[src/rtl/dram_read_pipe_if.sv]
// Bundle of request-side and Avalon-MM signals for dram_read_pipe.
// The master modport is the pipe's own view: it takes read requests and
// drives the Avalon-MM read master. The slave modport is the environment's view.
interface dram_read_pipe_if #(
  parameter int MAXBURST_LOG   = 4,
  parameter int READNUM_SIZE   = 31,
  parameter int DRAM_ADDRSPACE = 64,
  parameter int DRAM_DATAWIDTH = 512
);
  logic                          READ_REQ;
  logic [DRAM_ADDRSPACE-1:0]     READ_INITADDR;
  logic [READNUM_SIZE:0]         READ_NUM;
  logic [DRAM_ADDRSPACE-1:0]     READ_STRIDE;
  logic [DRAM_DATAWIDTH-1:0]     READ_DATA;
  logic                          READ_DATAEN;
  logic                          READ_RDY;
  logic                          READ_DONE;
  logic [DRAM_DATAWIDTH-1:0]     AVALON_MM_READDATA;
  logic                          AVALON_MM_READDATAVALID;
  logic                          AVALON_MM_WAITREQUEST;
  logic [DRAM_ADDRSPACE-1:0]     AVALON_MM_ADDRESS;
  logic                          AVALON_MM_READ;
  logic [DRAM_DATAWIDTH/8-1:0]   AVALON_MM_BYTEENABLE;
  logic [MAXBURST_LOG:0]         AVALON_MM_BURSTCOUNT;

  modport master (
    input  READ_REQ, READ_INITADDR, READ_NUM, READ_STRIDE,
    input  AVALON_MM_READDATA, AVALON_MM_READDATAVALID, AVALON_MM_WAITREQUEST,
    output READ_DATA, READ_DATAEN, READ_RDY, READ_DONE,
    output AVALON_MM_ADDRESS, AVALON_MM_READ, AVALON_MM_BYTEENABLE, AVALON_MM_BURSTCOUNT
  );

  modport slave (
    output READ_REQ, READ_INITADDR, READ_NUM, READ_STRIDE,
    output AVALON_MM_READDATA, AVALON_MM_READDATAVALID, AVALON_MM_WAITREQUEST,
    input  READ_DATA, READ_DATAEN, READ_RDY, READ_DONE,
    input  AVALON_MM_ADDRESS, AVALON_MM_READ, AVALON_MM_BYTEENABLE, AVALON_MM_BURSTCOUNT
  );
endinterface

[src/rtl/dram_read_pipe.sv]
// dram_read_pipe: splits a READ_NUM-beat read into Avalon-MM bursts of up to
// 2^MAXBURST_LOG beats, limits in-flight beats to 2^OUTSTD_LOG, and passes the
// returned data straight through. Optional performance counters (PERF_CYCLES,
// PERF_STALLS) are built only when DRAM_READ_PIPE_PERFCNT_EN is defined.
module dram_read_pipe #(
  parameter int MAXBURST_LOG   = 4,
  parameter int READNUM_SIZE   = 31,
  parameter int DRAM_ADDRSPACE = 64,
  parameter int DRAM_DATAWIDTH = 512,
  parameter int OUTSTD_LOG     = 6
) (
  input  logic CLK,
  input  logic RST,
  dram_read_pipe_if.master bus
`ifdef DRAM_READ_PIPE_PERFCNT_EN
  ,
  output logic [31:0] PERF_CYCLES,
  output logic [31:0] PERF_STALLS
`endif
);
  localparam int NW  = READNUM_SIZE + 1;
  localparam int BCW = MAXBURST_LOG + 1;
  localparam int OW  = OUTSTD_LOG + 2;
  localparam logic [BCW-1:0] MAX_BC = BCW'(1 << MAXBURST_LOG);
  localparam logic [OW-1:0]  CREDIT = OW'(1 << OUTSTD_LOG);
  // Contiguous step: one full burst worth of bytes.
  localparam logic [DRAM_ADDRSPACE-1:0] DEF_STEP =
    DRAM_ADDRSPACE'((DRAM_DATAWIDTH / 8) * (1 << MAXBURST_LOG));

  typedef enum logic [1:0] {IDLE, ISSUE, DRAIN} state_t;

  state_t                    state_reg, state_next;
  logic [DRAM_ADDRSPACE-1:0] addr_reg;
  logic [DRAM_ADDRSPACE-1:0] step_reg;
  logic [NW-1:0]             bursts_left_reg;
  logic [NW-1:0]             remaining_reg, remaining_next;
  logic [BCW-1:0]            last_bc_reg;
  logic [OUTSTD_LOG:0]       outstanding_reg, outstanding_next;
  logic                      done_reg;

  logic [MAXBURST_LOG-1:0]   num_lo;
  logic [BCW-1:0]            cur_bc;
  logic [OW-1:0]             outs_sum;
  logic                      active, credit_ok, rd, accept, beat, last_beat;
  logic                      req_go, req_zero;

  assign num_lo = bus.READ_NUM[MAXBURST_LOG-1:0];

  // Handshake decode, credit check and in-flight/remaining bookkeeping.
  always_comb begin
    active    = (state_reg != IDLE);
    req_go    = (state_reg == IDLE) && bus.READ_REQ;
    req_zero  = req_go && (bus.READ_NUM == '0);
    cur_bc    = '0;
    if (state_reg == ISSUE)
      cur_bc = (bursts_left_reg == NW'(1)) ? last_bc_reg : MAX_BC;
    // Credit only grows while a burst waits, so READ never drops mid-wait.
    credit_ok = (OW'(outstanding_reg) + OW'(cur_bc)) <= CREDIT;
    rd        = (state_reg == ISSUE) && credit_ok;
    accept    = rd && !bus.AVALON_MM_WAITREQUEST;
    // Beats arriving while idle (e.g. after a reset) never touch the counters.
    beat      = active && bus.AVALON_MM_READDATAVALID;
    last_beat = beat && (remaining_reg == NW'(1));
    outs_sum  = OW'(outstanding_reg) + (accept ? OW'(cur_bc) : OW'(0));
    if (beat && (outs_sum != '0))
      outs_sum = outs_sum - OW'(1);
    outstanding_next = outs_sum[OUTSTD_LOG:0];
    remaining_next   = remaining_reg;
    if (beat && (remaining_reg != '0))
      remaining_next = remaining_reg - NW'(1);
  end

  // Next-state logic.
  always_comb begin
    state_next = state_reg;
    case (state_reg)
      IDLE:    if (bus.READ_REQ && (bus.READ_NUM != '0)) state_next = ISSUE;
      ISSUE: begin
        if (last_beat)
          state_next = IDLE;
        else if (accept && (bursts_left_reg == NW'(1)))
          state_next = DRAIN;
      end
      DRAIN:   if (last_beat) state_next = IDLE;
      default: state_next = IDLE;
    endcase
  end

  // State register.
  always_ff @(posedge CLK or posedge RST) begin
    if (RST) state_reg <= IDLE;
    else     state_reg <= state_next;
  end

  // Transfer context: latched on request, stepped per accepted burst.
  always_ff @(posedge CLK or posedge RST) begin
    if (RST) begin
      addr_reg        <= '0;
      step_reg        <= '0;
      bursts_left_reg <= '0;
      remaining_reg   <= '0;
      last_bc_reg     <= '0;
      outstanding_reg <= '0;
      done_reg        <= 1'b0;
    end else begin
      done_reg <= req_zero || last_beat;
      if (req_go) begin
        addr_reg        <= bus.READ_INITADDR;
        step_reg        <= (bus.READ_STRIDE == '0) ? DEF_STEP : bus.READ_STRIDE;
        bursts_left_reg <= NW'(bus.READ_NUM >> MAXBURST_LOG) + NW'(|num_lo);
        last_bc_reg     <= (num_lo == '0) ? MAX_BC : {1'b0, num_lo};
        remaining_reg   <= bus.READ_NUM;
        outstanding_reg <= '0;
      end else begin
        if (accept) begin
          addr_reg        <= addr_reg + step_reg;
          bursts_left_reg <= bursts_left_reg - NW'(1);
        end
        remaining_reg   <= remaining_next;
        outstanding_reg <= outstanding_next;
      end
    end
  end

  assign bus.READ_DATA            = bus.AVALON_MM_READDATA;
  assign bus.READ_DATAEN          = bus.AVALON_MM_READDATAVALID;
  assign bus.READ_RDY             = (state_reg == IDLE);
  assign bus.READ_DONE            = done_reg;
  assign bus.AVALON_MM_ADDRESS    = addr_reg;
  assign bus.AVALON_MM_READ       = rd;
  assign bus.AVALON_MM_BYTEENABLE = '1;
  assign bus.AVALON_MM_BURSTCOUNT = cur_bc;

`ifdef DRAM_READ_PIPE_PERFCNT_EN
  logic [31:0] perf_cycles_reg, perf_stalls_reg;
  logic        stall;

  assign stall = (state_reg == ISSUE) &&
                 ((rd && bus.AVALON_MM_WAITREQUEST) || !credit_ok);

  // Cycle count starts at 1 for the request cycle and includes the done cycle.
  always_ff @(posedge CLK or posedge RST) begin
    if (RST) begin
      perf_cycles_reg <= '0;
      perf_stalls_reg <= '0;
    end else if (req_go) begin
      perf_cycles_reg <= 32'd1;
      perf_stalls_reg <= '0;
    end else begin
      if (active || done_reg) perf_cycles_reg <= perf_cycles_reg + 32'd1;
      if (stall)              perf_stalls_reg <= perf_stalls_reg + 32'd1;
    end
  end

  assign PERF_CYCLES = perf_cycles_reg;
  assign PERF_STALLS = perf_stalls_reg;
`endif
endmodule

[src/flat_wrapper.sv]
// flat-port wrapper written by rule: the top's interface ports become plain ports
module dram_read_pipe_flat 
#(
  parameter int MAXBURST_LOG   = 4,
  parameter int READNUM_SIZE   = 31,
  parameter int DRAM_ADDRSPACE = 64,
  parameter int DRAM_DATAWIDTH = 512,
  parameter int OUTSTD_LOG     = 6
)
  (CLK, RST, bus_READ_REQ, bus_READ_INITADDR, bus_READ_NUM, bus_READ_STRIDE, bus_AVALON_MM_READDATA, bus_AVALON_MM_READDATAVALID, bus_AVALON_MM_WAITREQUEST, bus_READ_DATA, bus_READ_DATAEN, bus_READ_RDY, bus_READ_DONE, bus_AVALON_MM_ADDRESS, bus_AVALON_MM_READ, bus_AVALON_MM_BYTEENABLE, bus_AVALON_MM_BURSTCOUNT);
  dram_read_pipe_if #(.MAXBURST_LOG(MAXBURST_LOG), .READNUM_SIZE(READNUM_SIZE), .DRAM_ADDRSPACE(DRAM_ADDRSPACE), .DRAM_DATAWIDTH(DRAM_DATAWIDTH)) bus_i ();
  input  logic CLK;
  input  logic RST;
  input wire logic [$bits(bus_i.READ_REQ)-1:0] bus_READ_REQ;
  input wire logic [$bits(bus_i.READ_INITADDR)-1:0] bus_READ_INITADDR;
  input wire logic [$bits(bus_i.READ_NUM)-1:0] bus_READ_NUM;
  input wire logic [$bits(bus_i.READ_STRIDE)-1:0] bus_READ_STRIDE;
  input wire logic [$bits(bus_i.AVALON_MM_READDATA)-1:0] bus_AVALON_MM_READDATA;
  input wire logic [$bits(bus_i.AVALON_MM_READDATAVALID)-1:0] bus_AVALON_MM_READDATAVALID;
  input wire logic [$bits(bus_i.AVALON_MM_WAITREQUEST)-1:0] bus_AVALON_MM_WAITREQUEST;
  output wire logic [$bits(bus_i.READ_DATA)-1:0] bus_READ_DATA;
  output wire logic [$bits(bus_i.READ_DATAEN)-1:0] bus_READ_DATAEN;
  output wire logic [$bits(bus_i.READ_RDY)-1:0] bus_READ_RDY;
  output wire logic [$bits(bus_i.READ_DONE)-1:0] bus_READ_DONE;
  output wire logic [$bits(bus_i.AVALON_MM_ADDRESS)-1:0] bus_AVALON_MM_ADDRESS;
  output wire logic [$bits(bus_i.AVALON_MM_READ)-1:0] bus_AVALON_MM_READ;
  output wire logic [$bits(bus_i.AVALON_MM_BYTEENABLE)-1:0] bus_AVALON_MM_BYTEENABLE;
  output wire logic [$bits(bus_i.AVALON_MM_BURSTCOUNT)-1:0] bus_AVALON_MM_BURSTCOUNT;
  assign bus_i.READ_REQ = bus_READ_REQ;
  assign bus_i.READ_INITADDR = bus_READ_INITADDR;
  assign bus_i.READ_NUM = bus_READ_NUM;
  assign bus_i.READ_STRIDE = bus_READ_STRIDE;
  assign bus_i.AVALON_MM_READDATA = bus_AVALON_MM_READDATA;
  assign bus_i.AVALON_MM_READDATAVALID = bus_AVALON_MM_READDATAVALID;
  assign bus_i.AVALON_MM_WAITREQUEST = bus_AVALON_MM_WAITREQUEST;
  assign bus_READ_DATA = bus_i.READ_DATA;
  assign bus_READ_DATAEN = bus_i.READ_DATAEN;
  assign bus_READ_RDY = bus_i.READ_RDY;
  assign bus_READ_DONE = bus_i.READ_DONE;
  assign bus_AVALON_MM_ADDRESS = bus_i.AVALON_MM_ADDRESS;
  assign bus_AVALON_MM_READ = bus_i.AVALON_MM_READ;
  assign bus_AVALON_MM_BYTEENABLE = bus_i.AVALON_MM_BYTEENABLE;
  assign bus_AVALON_MM_BURSTCOUNT = bus_i.AVALON_MM_BURSTCOUNT;
  dram_read_pipe #(.MAXBURST_LOG(MAXBURST_LOG), .READNUM_SIZE(READNUM_SIZE), .DRAM_ADDRSPACE(DRAM_ADDRSPACE), .DRAM_DATAWIDTH(DRAM_DATAWIDTH), .OUTSTD_LOG(OUTSTD_LOG)) u_core (.CLK(CLK), .RST(RST), .bus(bus_i));
endmodule
[config.mk]
export PLATFORM = asap7
export DESIGN_NAME = dram_read_pipe_flat
export DESIGN_NICKNAME = d
export VERILOG_FILES = /design/src/rtl/dram_read_pipe_if.sv /design/src/rtl/dram_read_pipe.sv /design/src/flat_wrapper.sv
export SDC_FILE = /design/constraint.sdc
export NUM_CORES = 1
export LEC_CHECK = 0
export BUFFER_PORTS_ARGS = -buffer_cell BUFx2_ASAP7_75t_R
export CAP_MARGIN = 20
export CORE_AREA = 0.8 0.8 44.2 44.4
export CORNER = TC
export CTS_BUF_LIST = BUFx4_ASAP7_75t_R BUFx8_ASAP7_75t_R
export DETAILED_ROUTE_END_ITERATION = 7
export DIE_AREA = 0 0 45 45.2
export HOLD_SLACK_MARGIN = 8.0
export PLACE_DENSITY_LB_ADDON = 0.15
export REMOVE_ABC_BUFFERS = 1
export SLEW_MARGIN = 5
export SYNTH_ARGS = -nofsm -noshare
export SYNTH_HDL_FRONTEND = slang
export SYNTH_SLANG_ARGS = --single-unit
[constraint.sdc]
# times in ps, capacitances in fF
create_clock -name CLK -period 860 [get_ports CLK]
set_input_delay 129 -clock CLK [delete_from_list [all_inputs] [get_ports CLK]]
set_output_delay 129 -clock CLK [all_outputs]
set_load 5 [all_outputs]
# Word-level counts from Yosys, hierarchy flattened
# Index checks and enable logic that the tools add are counted.
# word_totals
register_bits,207
output_inout_bits,649
wordCells,65
input_bits,677
# op_classes
eq_ne,7
n_lt_le_gt_ge,1
addsub,7
muxes,18
n_reduce_logical,24
# ops
operator,count
$mux W64,3
$mux W32,4
$add A64 B64 Y64,1
$eq A32 B1 Y1 const B,2
$logic_not A64 Y1,1
$reduce_bool A32 Y1,2
$sub A32 B1 Y32 const B,2
$logic_not A32 Y1,1
$add A28 B1 Y29,1
$mux W5,4
$add A7 B5 Y8,2
$mux W7,2
$logic_and A1 B1 Y1,10
$le A8 B7 Y1 const B,1
$mux W2,4
$reduce_bool A8 Y1,1
$sub A7 B1 Y7 const B,1
$pmux W2 S3,1
$reduce_bool A2 Y1,3
$logic_not A4 Y1,1
$ne A2 B1 Y1 const B,2
$reduce_or A4 Y1,1
$ne A3 B2 Y1 const B,1
$reduce_and A3 Y1,1
other kinds (5),5

# Logic depth before layout (Yosys ltp)
# Gate-level depths: netlist of run 1.
# logic_depth
ltp_word,13
mapped_depth,21
depth_no_buf,19

# Least setup slack after synthesis of run 1
# No wires, ideal clock.
# synth_path
kind,register -> register
from,register u_core.bursts_left_reg[25]
to,register u_core.outstanding_reg[5]
arrival_ps,645.4
path_stages_with_launch,21
slack_ps,196.1
period_less_slack_ps,663.9
path_buffers,1
setup_ps,18.4
required_ps,841.6
cell_sequence,DFFASRHQNx1 > AND4x1 > AND5x1 > AND5x2 > AND3x1 > BUFx3 > AND2x2 > MAJx2 > MAJx2 > MAJx2 > FAx1 > XNOR2x2 > AND2x2 > INVx1 > OR3x1 > OA31x2 > OR3x2 > AOI22x1 > OA211x2 > AND5x1 > OR3x2
# synth_between
elab_chain_len,13
word_cells_on_any_way,14
classes_between,add/sub (3); order compare (1); eq/ne (1); mux (5); reduce/logical (4)
# synth_rtl
item,line,source
start: declaration,dram_read_pipe.sv:35,logic [NW-1:0] bursts_left_reg;
start signal: assignment,dram_read_pipe.sv:110,bursts_left_reg <= NW'(bus.READ_NUM >> MAXBURST_LOG) + NW'(|num_lo);
start signal: assignment,dram_read_pipe.sv:117,bursts_left_reg <= bursts_left_reg - NW'(1);
$eq A32 B1 Y1 (*),dram_read_pipe.sv:56,cur_bc = (bursts_left_reg == NW'(1)) ? last_bc_reg : MAX_BC;
$mux W5 (*),dram_read_pipe.sv:56,
$mux W5 (*),dram_read_pipe.sv:55,if (state_reg == ISSUE)
net bus_AVALON_MM_BURSTCOUNT[0],flat_wrapper.sv:28,output wire logic [$bits(bus_i.AVALON_MM_BURSTCOUNT)-1:0] bus_AVALON_MM_BURSTCOUNT;
$add A7 B5 Y8,dram_read_pipe.sv:58,credit_ok = (OW'(outstanding_reg) + OW'(cur_bc)) <= CREDIT;
$le A8 B7 Y1,dram_read_pipe.sv:58,
$logic_and A1 B1 Y1,dram_read_pipe.sv:59,rd = (state_reg == ISSUE) && credit_ok;
$logic_and A1 B1 Y1,dram_read_pipe.sv:60,accept = rd && !bus.AVALON_MM_WAITREQUEST;
$mux W5 (*),dram_read_pipe.sv:64,outs_sum = OW'(outstanding_reg) + (accept ? OW'(cur_bc) : OW'(0));
$add A7 B5 Y8 (*),dram_read_pipe.sv:64,
"parallel branches: the longest is 2 deep, another holds $sub A7 B1 Y7",--,
$mux W7 (*),dram_read_pipe.sv:65,if (beat && (outs_sum != '0))
$mux W7 (*),dram_read_pipe.sv:107,if (req_go) begin
end signal: assignment,dram_read_pipe.sv:120,outstanding_reg <= outstanding_next;
end: declaration,dram_read_pipe.sv:38,"logic [OUTSTD_LOG:0] outstanding_reg, outstanding_next;"
# Mark *: on every way through the listed nets, which the timed path passes.
# A chain may end at the register's enable or synchronous reset.

# Worst setup path after layout of run 1
# layout_path
from,register u_core.bursts_left_reg[25]
to,output port bus_AVALON_MM_READ
# layout_between
elab_chain_len,6
# layout_rtl
item,line,source
$eq A32 B1 Y1,dram_read_pipe.sv:56,
$mux W5,dram_read_pipe.sv:56,
$mux W5,dram_read_pipe.sv:55,
$add A7 B5 Y8,dram_read_pipe.sv:58,
$le A8 B7 Y1,dram_read_pipe.sv:58,
$logic_and A1 B1 Y1,dram_read_pipe.sv:59,
end: declaration,flat_wrapper.sv:26,output wire logic [$bits(bus_i.AVALON_MM_READ)-1:0] bus_AVALON_MM_READ;
# No other way between the ends.

==> impl_metrics.json, run 1 <==
{
  "setup_ws_ps": 131,
  "postSynthAreaPerCell_um2": 0.119,
  "rsz0062_at_grt": "false",
  "p_seq_frac": 0.350,
  "cp.required_ps": 731,
  "synth_area_um2": 292,
  "finalCritPeriodShare": 0.847,
  "place_ws_ps": 159,
  "start_kind": "register",
  "cts_sinks": 207,
  "cts_buffers": 35,
  "vias_per_cell": 7.95,
  "p_comb_frac": 0.196,
  "ir_worst_vdd_mv": 0.834,
  "p_per_area_mw_per_mm2": 2430,
  "grt_pass1_vias": 18500,
  "clockRootBuffer": "BUFx8",
  "grt.total_usage": 0.214,
  "placed_area_um2": 285,
  "regArea_um2": 78.5,
  "synthFlopType": "DFFASRHQNx1",
  "num_io_pins": 1326,
  "dp_hpwl_mm": 35.5,
  "die_y_um": 45.2,
  "detail_route.first_pass.iterations": 4,
  "gp_congestion": 0.922,
  "synthArstFlopShare": 1.00,
  "crit_slowest_cell": "DFFASRHQNx1",
  "initial_core_util": 0.155,
  "fill_cells": 7987,
  "status": "finished, final reports clean",
  "wl_mm": 37.5,
  "cts.clk_slew.worst_paths_ps": 15,
  "wl_per_cell_um": 13.6,
  "area_delta_synth_final_pct": 0.664,
  "cts_buffer_depth": 3,
  "cts_tree": "built",
  "worst-path-buf-inv": 2,
  "post-cts-setup-buffer-count": 0,
  "drv_cap": 0,
  "leakage_nw": 269,
  "stdcell_count": 2759,
  "grt_max_degree": 109,
  "crit_fanout": 5,
  "ys_seq_area_frac": 0.269,
  "grt_pass1_wl_mm": 41.2,
  "design.die.area_mm2": 0.00203,
  "synthDistinctLibCells": 44,
  "nNetsFinal": 3014,
  "power_switching_mw": 0.232,
  "multiInputGateArea_um2": 157,
  "synthCells": 2454,
  "drc": 0,
  "dr_total_vias": 21900,
  "maxSlewViolCount": 0,
  "crit_family": "simple AND/OR/NAND/NOR gates",
  "portBuffers": 237,
  "post-place-cells": 2700,
  "clock.fmax_mhz": 1370,
  "p_clk_frac": 0.454,
  "ys_warn_count": 1,
  "switching_share": 0.325,
  "finalClockSkew_ps": 8.81,
  "path_class": "register to output port",
  "initialDrtViolationCount": 511,
  "finalSetupViolCount": 0,
  "report.power.total_mw": 0.714,
  "worstPathArrival_ps": 600,
  "antenna_cells": 0,
  "finalHoldViolCount": 0,
  "postRouteAntennaNets": 0,
  "fin_area_um2": 294,
  "critical_path.cell_chain": "AND4x1 -> AND5x1 -> AND5x2 -> AND3x1 -> AND2x2 -> MAJx2 -> MAJx2 -> MAJx2 -> FAx1 -> XNOR2x2 -> AND2x2 -> INVx1 -> OR3x1 -> AOI21x1 -> BUFx2",
  "final_cell_mix": "271 x TIEHIx1, 237 x BUFx2, 207 x DFFASRHQNx1",
  "clkLatencyLatePin_ps": 91,
  "cts-htree-levels": 2,
  "die_w_um": 45,
  "hp-class": "input pin to async pin",
  "overflow": 0,
  "internal_power_mw": 0.482,
  "drive_gt1_frac": 0.441,
  "cts_resized": 0,
  "final_util": 0.156,
  "final_common_cell": "TIEHIx1",
  "ctsHoldBuffers": 0,
  "slew_headroom": 0.0668,
  "ys_seq_elements": 207,
  "cpMostUsedCell": "MAJx2",
  "core_area_mm2": 0.00188,
  "std_cell_rows": 161,
  "end_kind": "output port",
  "tightest_slew_ps": 299,
  "cpPeakStageDelay_ps": 78,
  "period_minus_slack_ps": 729
}
==> through the flow <==
stage	hold slack [ps]	setup TNS (ps)
after detailed placement	61.5	0
final	53.7	0
after global routing	47.6	0
after CTS	55.0	0
after floorplan	55.9	-13506
after global placement	61.5	0
==> area by class of cell <==
class                      count  share of cell area
multi-input combinational   1411               0.534
sequential                   207               0.267
tap                          403              0.0400
timing repair buffer         250              0.0643
clock inverter                 7             0.00159
tie                          271              0.0404
inverter                     158              0.0237
clock buffer                  52              0.0287
==> path summary, 6_finish.rpt <==
| kind | slack, ps | from | depth (start not counted) | to |
|---|---|---|---|---|
| max | 131 | u_core.bursts_left_reg[25] | 15 | bus_AVALON_MM_READ |
| min reg2reg | 62 | u_core.last_bc_reg[4] | 1 | u_core.last_bc_reg[4] |
| max in group asynchronous | 630 | RST | 3 | u_core.bus.AVALON_MM_ADDRESS[6] |
| min | 54 | RST | 2 | u_core.bus.AVALON_MM_ADDRESS[24] |
| max reg2reg | 155 | u_core.bursts_left_reg[25] | 18 | u_core.bursts_left_reg[31] |
| min in group CLK | 62 | u_core.last_bc_reg[4] | 1 | u_core.last_bc_reg[4] |
==> cell usage after synthesis, drive strengths merged (27+ instances only) <==
master	count	area share
OAI21	46	0.018
AO21	136	0.041
NOR2	45	0.013
AND3	88	0.027
AOI21	33	0.013
DFFASRHQN	207	0.27
OA21	129	0.045
BUF	677	0.17
AND2	176	0.053
INV	158	0.024
OR2	81	0.024
OA211	27	0.011
XOR2	93	0.051
MAJ	77	0.035
NAND2	127	0.038
XNOR2	122	0.067
OR3	44	0.013
AND4	41	0.014
==> cells by family after synthesis <==
logic type                 count (synthesis)  synth area share
adders and majority gates                 80            0.0367
buffers and inverters                    835             0.193
other                                      1          0.000150
AOI/OAI and AO/OA                        449             0.171
xor gates and xnor gates                 215             0.118
DFF                                      207             0.269
and+or+nand+nor                          667             0.211
==> power groups by stage <==
stage	registers [mW]	clock network (mW)	logic (mW)
6_report	0.250	0.324	0.140
5_1_grt	0.251	0.339	0.146
4_1_cts	0.250	0.327	0.140
3_5_place_dp	0.255	0	0.140
3_3_place_gp	0.255	0	0.140
2_1_floorplan	0.254	0	0.103
==> metal layers <==
layer	GRT usage	routed length [µm]
M5	0.490	14300
M7	0.107	2320
M3	0.104	4540
M2	0.132	4270
M6	0.0783	1430
M4	0.335	10600
(Power assumes the default switching activity.)
==> inputs of run 2 (changes only) <==
ABC_AREA = 1   (was unset)
CORE_AREA = 0.8 0.8 44.6 44.8   (was 0.8 0.8 44.2 44.4)
DIE_AREA = 0 0 45.4 45.6   (was 0 0 45 45.2)
clock period = 670 ps   (was 860 ps; I/O delays follow)
==> run 2 against run 1 <==
  * The flow now finishes with violations (negative setup slack)
  * Sequential share of layout area shrank 2.0 points
  * First-iteration DRC count grew 27%
  * Clock power grew 34%
  * Hold slack lost 39 ps
  * Die area grew 1.8%
  * Combinational power grew to 20 times the previous value
  * Clock skew shrank 2.0 ps
  * Core utilization grew 1.0 points
  * Sequential power grew to 3.4 times the previous value
  * Sequential cell count is the same
  * Worst setup slack lost 150 ps
  * Synthesized cell count grew 9.8%
  * Largest power group is now combinational cells
==> impl_metrics.json, run 2 <==
{
  "core_area_mm2": 0.00191,
  "synth_top_area_share": 0.261,
  "synth-simple-area-share": 0.261,
  "p_seq_frac": 0.207,
  "synth_adder_area_share": 0.00247,
  "finalClockSkew_ps": 6.85,
  "crit_slowest_cell": "DFFASRHQNx1",
  "num_io_pins": 1326,
  "overflow": 0,
  "p_clk_frac": 0.106,
  "p_comb_frac": 0.687,
  "cpPeakStageDelay_ps": 71,
  "drive_gt1_frac": 0.317,
  "die_y_um": 45.6,
  "clkLatencyLatePin_ps": 90,
  "nNetsFinal": 3398,
  "grt_pass1_vias": 20700,
  "yosys.cell_count.top_type": "BUFx2",
  "status": "finished with violations",
  "cts_sinks": 207,
  "reg2reg_from": "u_core.bursts_left_reg[14]",
  "finalSetupViolCount": 14,
  "portBuffers": 237,
  "cts_tree": "built",
  "synthDistinctLibCells": 40,
  "rr_worst_depth": 29,
  "clock.fmax_mhz": 1450,
  "yosysTopAreaCell": "DFFASRHQNx1",
  "ys_warn_count": 1,
  "synthFlopType": "DFFASRHQNx1",
  "start_kind": "register",
  "maxSlewViolCount": 0,
  "yosys-top-cells-area": "DFFASRHQNx1 26%, BUFx2 16%, AO21x1 9.3%, NOR2x1 7.0%, XOR2x2 5.1%",
  "std_cell_rows": 162,
  "internal_power_mw": 2.18,
  "cp.required_ps": 738,
  "ctsHoldBuffers": 0,
  "cts.clk_slew.worst_paths_ps": 16,
  "leakage_nw": 232,
  "area_delta_synth_final_pct": 5.82,
  "path_class": "register to register",
  "detail_route.first_pass.iterations": 4,
  "place_ws_ps": -25.1,
  "ys_seq_area_frac": 0.261,
  "synth_compound_area_frac": 0.214,
  "finalHoldViolCount": 0,
  "antenna_cells": 0,
  "cts_buffer_depth": 3,
  "drv_cap": 0,
  "vias_per_cell": 7.97,
  "r2r_end": "u_core.outstanding_reg[4]",
  "finalCritPeriodShare": 1.03,
  "synth_comb_area_leader": "simple AND/OR/NAND/NOR gates",
  "postSynthAreaPerCell_um2": 0.112,
  "dp_hpwl_mm": 36.9,
  "synth_area_um2": 300,
  "period_minus_slack_ps": 690,
  "die_w_um": 45.4,
  "ir_worst_vdd_mv": 1.93,
  "rsz0062_at_grt": "true",
  "design.die.area_mm2": 0.00207,
  "drc": 0,
  "ys_seq_elements": 207,
  "final_util": 0.166,
  "final_common_cell": "AO21x1",
  "yosys-top-cells-count": "660 x BUFx2, 319 x AO21x1, 242 x INVx1, 241 x NOR2x1, 207 x DFFASRHQNx1",
  "gp_congestion": 0.915,
  "grt_pass1_wl_mm": 43.3,
  "synthArstFlopShare": 1.00,
  "initialDrtViolationCount": 648,
  "fin_tns_setup_ps": -109,
  "wl_mm": 39.1,
  "cts_buffers": 34,
  "cts-htree-levels": 2,
  "crit_fanout": 4,
  "final_cell_mix": "319 x AO21x1, 271 x TIEHIx1, 239 x NOR2x1",
  "wl_per_cell_um": 12.4,
  "postRouteAntennaNets": 0,
  "slew_headroom": 0.305,
  "cpMostUsedCell": "NOR2x1",
  "grt_max_degree": 103,
  "setup_ws_ps": -20.0,
  "power_switching_mw": 1.93,
  "dr_total_vias": 25100,
  "worstPathArrival_ps": 758,
  "synthCells": 2695,
  "grt.total_usage": 0.219,
  "switching_share": 0.469,
  "tightest_slew_ps": 222,
  "rrSetupSlack_ps": -20,
  "clockRootBuffer": "BUFx8",
  "p_per_area_mw_per_mm2": 12900,
  "violations": "negative setup slack",
  "synth_xor_area_frac": 0.0598,
  "initial_core_util": 0.157,
  "hp-class": "input pin to async pin",
  "end_kind": "register"
}
[run 2: stage by stage]
stage	total power, mW	area, µm²	hold WS [ps]	cells
2_1_floorplan	3.10	263	59.4	2294
3_3_place_gp	3.62	304	64.2	3065
3_5_place_dp	3.61	304	64.9	3065
6_report	4.10	318	14.7	3148
5_1_grt	4.25	318	11.2	3148
4_1_cts	4.06	314	27.8	3129
[run 2: worst max path at each step]
stage | from | end | slack (ps) | cells past startpoint
after global placement | u_core.bursts_left_reg[13] | u_core.outstanding_reg[0] | -28 | 31
after detailed placement | u_core.bursts_left_reg[13] | u_core.outstanding_reg[4] | -25 | 29
after global routing | u_core.bursts_left_reg[8] | u_core.outstanding_reg[0] | -47 | 31
after CTS | u_core.bursts_left_reg[8] | bus_AVALON_MM_READ | -24 | 22
final | u_core.bursts_left_reg[14] | u_core.outstanding_reg[4] | -20 | 29
after floorplan | u_core.state_reg[0] | u_core.remaining_reg[16] | -1621 | 6
[run 2: area by class of cell]
class | instances | area (µm²)
Clock buffer | 54 | 9.01
Inverter | 244 | 10.9
Tie cell | 271 | 11.9
Timing Repair Buffer | 387 | 33.7
Sequential cell | 207 | 78.5
Clock inverter | 6 | 0.365
Fill cell | 8248 | 1600
Multi-Input combinational cell | 1573 | 162
Tap cell | 406 | 11.8
[run 2: per-layer routing]
layer,vias to the layer above,wire (µm),track usage
M7,-,2350,0.104
M5,356,14300,0.485
M2,13300,5510,0.168
M4,1319,10200,0.317
M6,196,1380,0.0732
M3,1789,5290,0.120
M1,8088,-,-
[run 2: power groups by stage]
stage               combinational [mW]  clock (mW)  sequential, mW
floorplan                         2.27           0           0.836
global placement                  2.76           0           0.857
detailed placement                2.75           0           0.855
CTS                               2.77       0.436           0.849
global route                      2.94       0.453           0.863
finish                            2.82       0.434           0.851
[run 2: cell families (layout without fill, tap and decap cells)]
group,after synthesis,count (layout)
adder cells (fa/ha/maj),4,4
other,1,271
XOR/XNOR,112,112
flip-flops,207,207
buffers and inverters,915,691
AND/OR/NAND/NOR,830,831
AO/OA/AOI/OAI,626,626
[run 2: worst max-delay path: cells and delay by family (launching register included)]
family | cells | cell delay (ps)
buffers and inverters | 5 | 81
adder cells (fa/ha/maj) | 1 | 28
AND/OR/NAND/NOR | 14 | 244
AO/OA/AOI/OAI | 7 | 156
XOR/XNOR | 2 | 79
flip-flops | 1 | 71
[run 2: repair_timing]
| item | CTS | global route |
|---|---|---|
| setup buffers | 4 | 14 |
| pin swaps | 18 | 25 |
| endpoints found under the hold margin | 0 | 0 |
| gates resized for setup | 10 | 17 |
| setup endpoints to repair | 59 | 72 |
| gates cloned | 0 | 2 |
==> inputs of run 3 (changes only) <==
ABC_AREA = 0   (was 1)
CORE_AREA = 0.8 0.8 44 44.2   (was 0.8 0.8 44.6 44.8)
DIE_AREA = 0 0 44.8 45   (was 0 0 45.4 45.6)
==> run 3 against run 2 <==
  * Via count down 12%
  * Worst setup slack better by 35 ps
  * Final cell count decreased by 11%
  * The run now ends clean
  * Non-clock buffer count decreased by 95
  * Register-to-register slack gained 37 ps
  * Clock power down 2%
  * Fmax grew 5.3%
  * Core utilization shrank 0.60 points
==> impl_metrics.json, run 3 (synthesis results as in run 1) <==
{
  "stdcell_count": 2801,
  "die_w_um": 44.8,
  "status": "finished, final reports clean",
  "clkLatencyLatePin_ps": 91,
  "finalSetupViolCount": 0,
  "slew_headroom": 0.249,
  "num_io_pins": 1326,
  "final_util": 0.160,
  "cts.clk_slew.worst_paths_ps": 15,
  "finalHoldViolCount": 0,
  "cts_sinks": 207,
  "final_cell_mix": "271 x TIEHIx1, 236 x BUFx2, 207 x DFFASRHQNx1",
  "antenna_cells": 0,
  "nNetsFinal": 3055,
  "gp_congestion": 0.865,
  "p_seq_frac": 0.345,
  "hp-class": "input pin to register",
  "postRouteAntennaNets": 0,
  "tightest_slew_ps": 240,
  "internal_power_mw": 0.627,
  "ir_worst_vdd_mv": 1.06,
  "cts_buffers": 34,
  "worstPathArrival_ps": 555,
  "drv_cap": 0,
  "dp_hpwl_mm": 35.7,
  "area_delta_synth_final_pct": 2.33,
  "p_comb_frac": 0.199,
  "die_y_um": 45,
  "design.die.area_mm2": 0.00202,
  "initial_core_util": 0.157,
  "post-place-cells": 2733,
  "ctsHoldBuffers": 0,
  "cp.required_ps": 570,
  "report.power.total_mw": 0.930,
  "leakage_nw": 280,
  "std_cell_rows": 160,
  "wl_per_cell_um": 13.4,
  "cts_tree": "built",
  "dr_total_vias": 22100,
  "maxSlewViolCount": 0,
  "finalCritPeriodShare": 0.978,
  "cts-htree-levels": 2,
  "final_common_cell": "TIEHIx1",
  "finalClockSkew_ps": 8.84,
  "vias_per_cell": 7.89,
  "grt_pass1_vias": 19000,
  "grt.total_usage": 0.217,
  "end_kind": "output port",
  "grt_max_degree": 114,
  "cts_buffer_depth": 3,
  "period_minus_slack_ps": 655,
  "drc": 0,
  "grt_pass1_wl_mm": 41.4,
  "crit_fanout": 3,
  "p_clk_frac": 0.456,
  "wl_mm": 37.6,
  "start_kind": "register",
  "power_switching_mw": 0.303,
  "clock.fmax_mhz": 1530,
  "portBuffers": 237,
  "drive_gt1_frac": 0.453,
  "p_per_area_mw_per_mm2": 3110,
  "switching_share": 0.326,
  "detail_route.first_pass.iterations": 4,
  "initialDrtViolationCount": 523,
  "overflow": 0,
  "core_area_mm2": 0.00186,
  "path_class": "register to output port",
  "rsz0062_at_grt": "true",
  "clockRootBuffer": "BUFx8"
}
run 3: changes by cell type in the layout (fill, tap and decap cells not counted), moves of 76 or more:
cell / delta
AO21x1: -184
BUFx3: -76
INVx1: -81
MAJx2: +76
NOR2x1: -194
OR2x2: +78
XNOR2x2: +103
run 3: layer usage:
| layer | global-route usage | vias up | routed length [µm] |
|---|---|---|---|
| M7 | 0.102 | - | 2220 |
| M6 | 0.0744 | 190 | 1390 |
| M5 | 0.501 | 448 | 14400 |
| M4 | 0.334 | 1296 | 10400 |
| M3 | 0.109 | 1436 | 4680 |
| M2 | 0.140 | 11600 | 4450 |
| M1 | - | 7141 | - |
run 3: area by class of cell:
type / instances / area [µm²]
inverter: 158 / 6.98
fill: 7882 / 1570
multi-input combinational: 1411 / 157
clock inverter: 9 / 0.598
sequential: 207 / 78.5
tap: 401 / 11.7
clock buffer: 52 / 8.59
timing repair buffer: 292 / 23.1
tie: 271 / 11.9
run 3: critical path, cell delays in order (launching register included):
cell and delay, ps:
DFFASRHQNx1 62, AND3x4 32, AND5x2 42, AND5x2 44
AND3x1 30, AND2x2 23, MAJx2 24, MAJx2 23
MAJx2 24, FAx1 23, XNOR2x2 37, AND2x4 20
INVx3 7, OR3x1 28, AOI21x1 17, BUFx3 27
run 3: power groups by stage:
stage | registers (mW) | logic (mW) | clock network (mW)
2_1_floorplan | 0.326 | 0.132 | 0
3_3_place_gp | 0.328 | 0.184 | 0
3_5_place_dp | 0.327 | 0.183 | 0
4_1_cts | 0.321 | 0.185 | 0.428
5_1_grt | 0.322 | 0.195 | 0.443
6_report | 0.320 | 0.185 | 0.424
run 3: repair_timing:
| action | CTS | global route |
|---|---|---|
| setup endpoints to repair | 1 | 7 |
| pin swaps | 3 | 9 |
| gates resized for setup | 3 | 6 |
| setup buffers | 3 | 3 |
run 3: worst paths after layout:
kind                                             from                                to  slack [ps]  cells past startpoint
setup / recovery           u_core.bursts_left_reg[11]                bus_AVALON_MM_READ          15                     15
hold / removal                    bus_READ_STRIDE[30]               u_core.step_reg[30]          34                      2
setup reg to reg           u_core.bursts_left_reg[11]        u_core.bursts_left_reg[31]          17                     18
hold reg to reg                 u_core.last_bc_reg[4]             u_core.last_bc_reg[4]          61                      1
max in group asynchronous                         RST  u_core.bus.AVALON_MM_ADDRESS[41]         458                      3
min in group asynchronous                         RST   u_core.bus.AVALON_MM_ADDRESS[7]          39                      2
run 3: through the flow:
stage | setup WS, ps | cell area [µm²] | hold WS [ps] | TNS (ps)
floorplan | -392 | 254 | 55.9 | -47045
global placement | 16.4 | 288 | 62.0 | 0
detailed placement | 14.6 | 288 | 61.6 | 0
CTS | 1.03 | 297 | 30.7 | 0
global route | -5.62 | 299 | 27.1 | -5.62
finish | 14.9 | 299 | 34.4 | 0
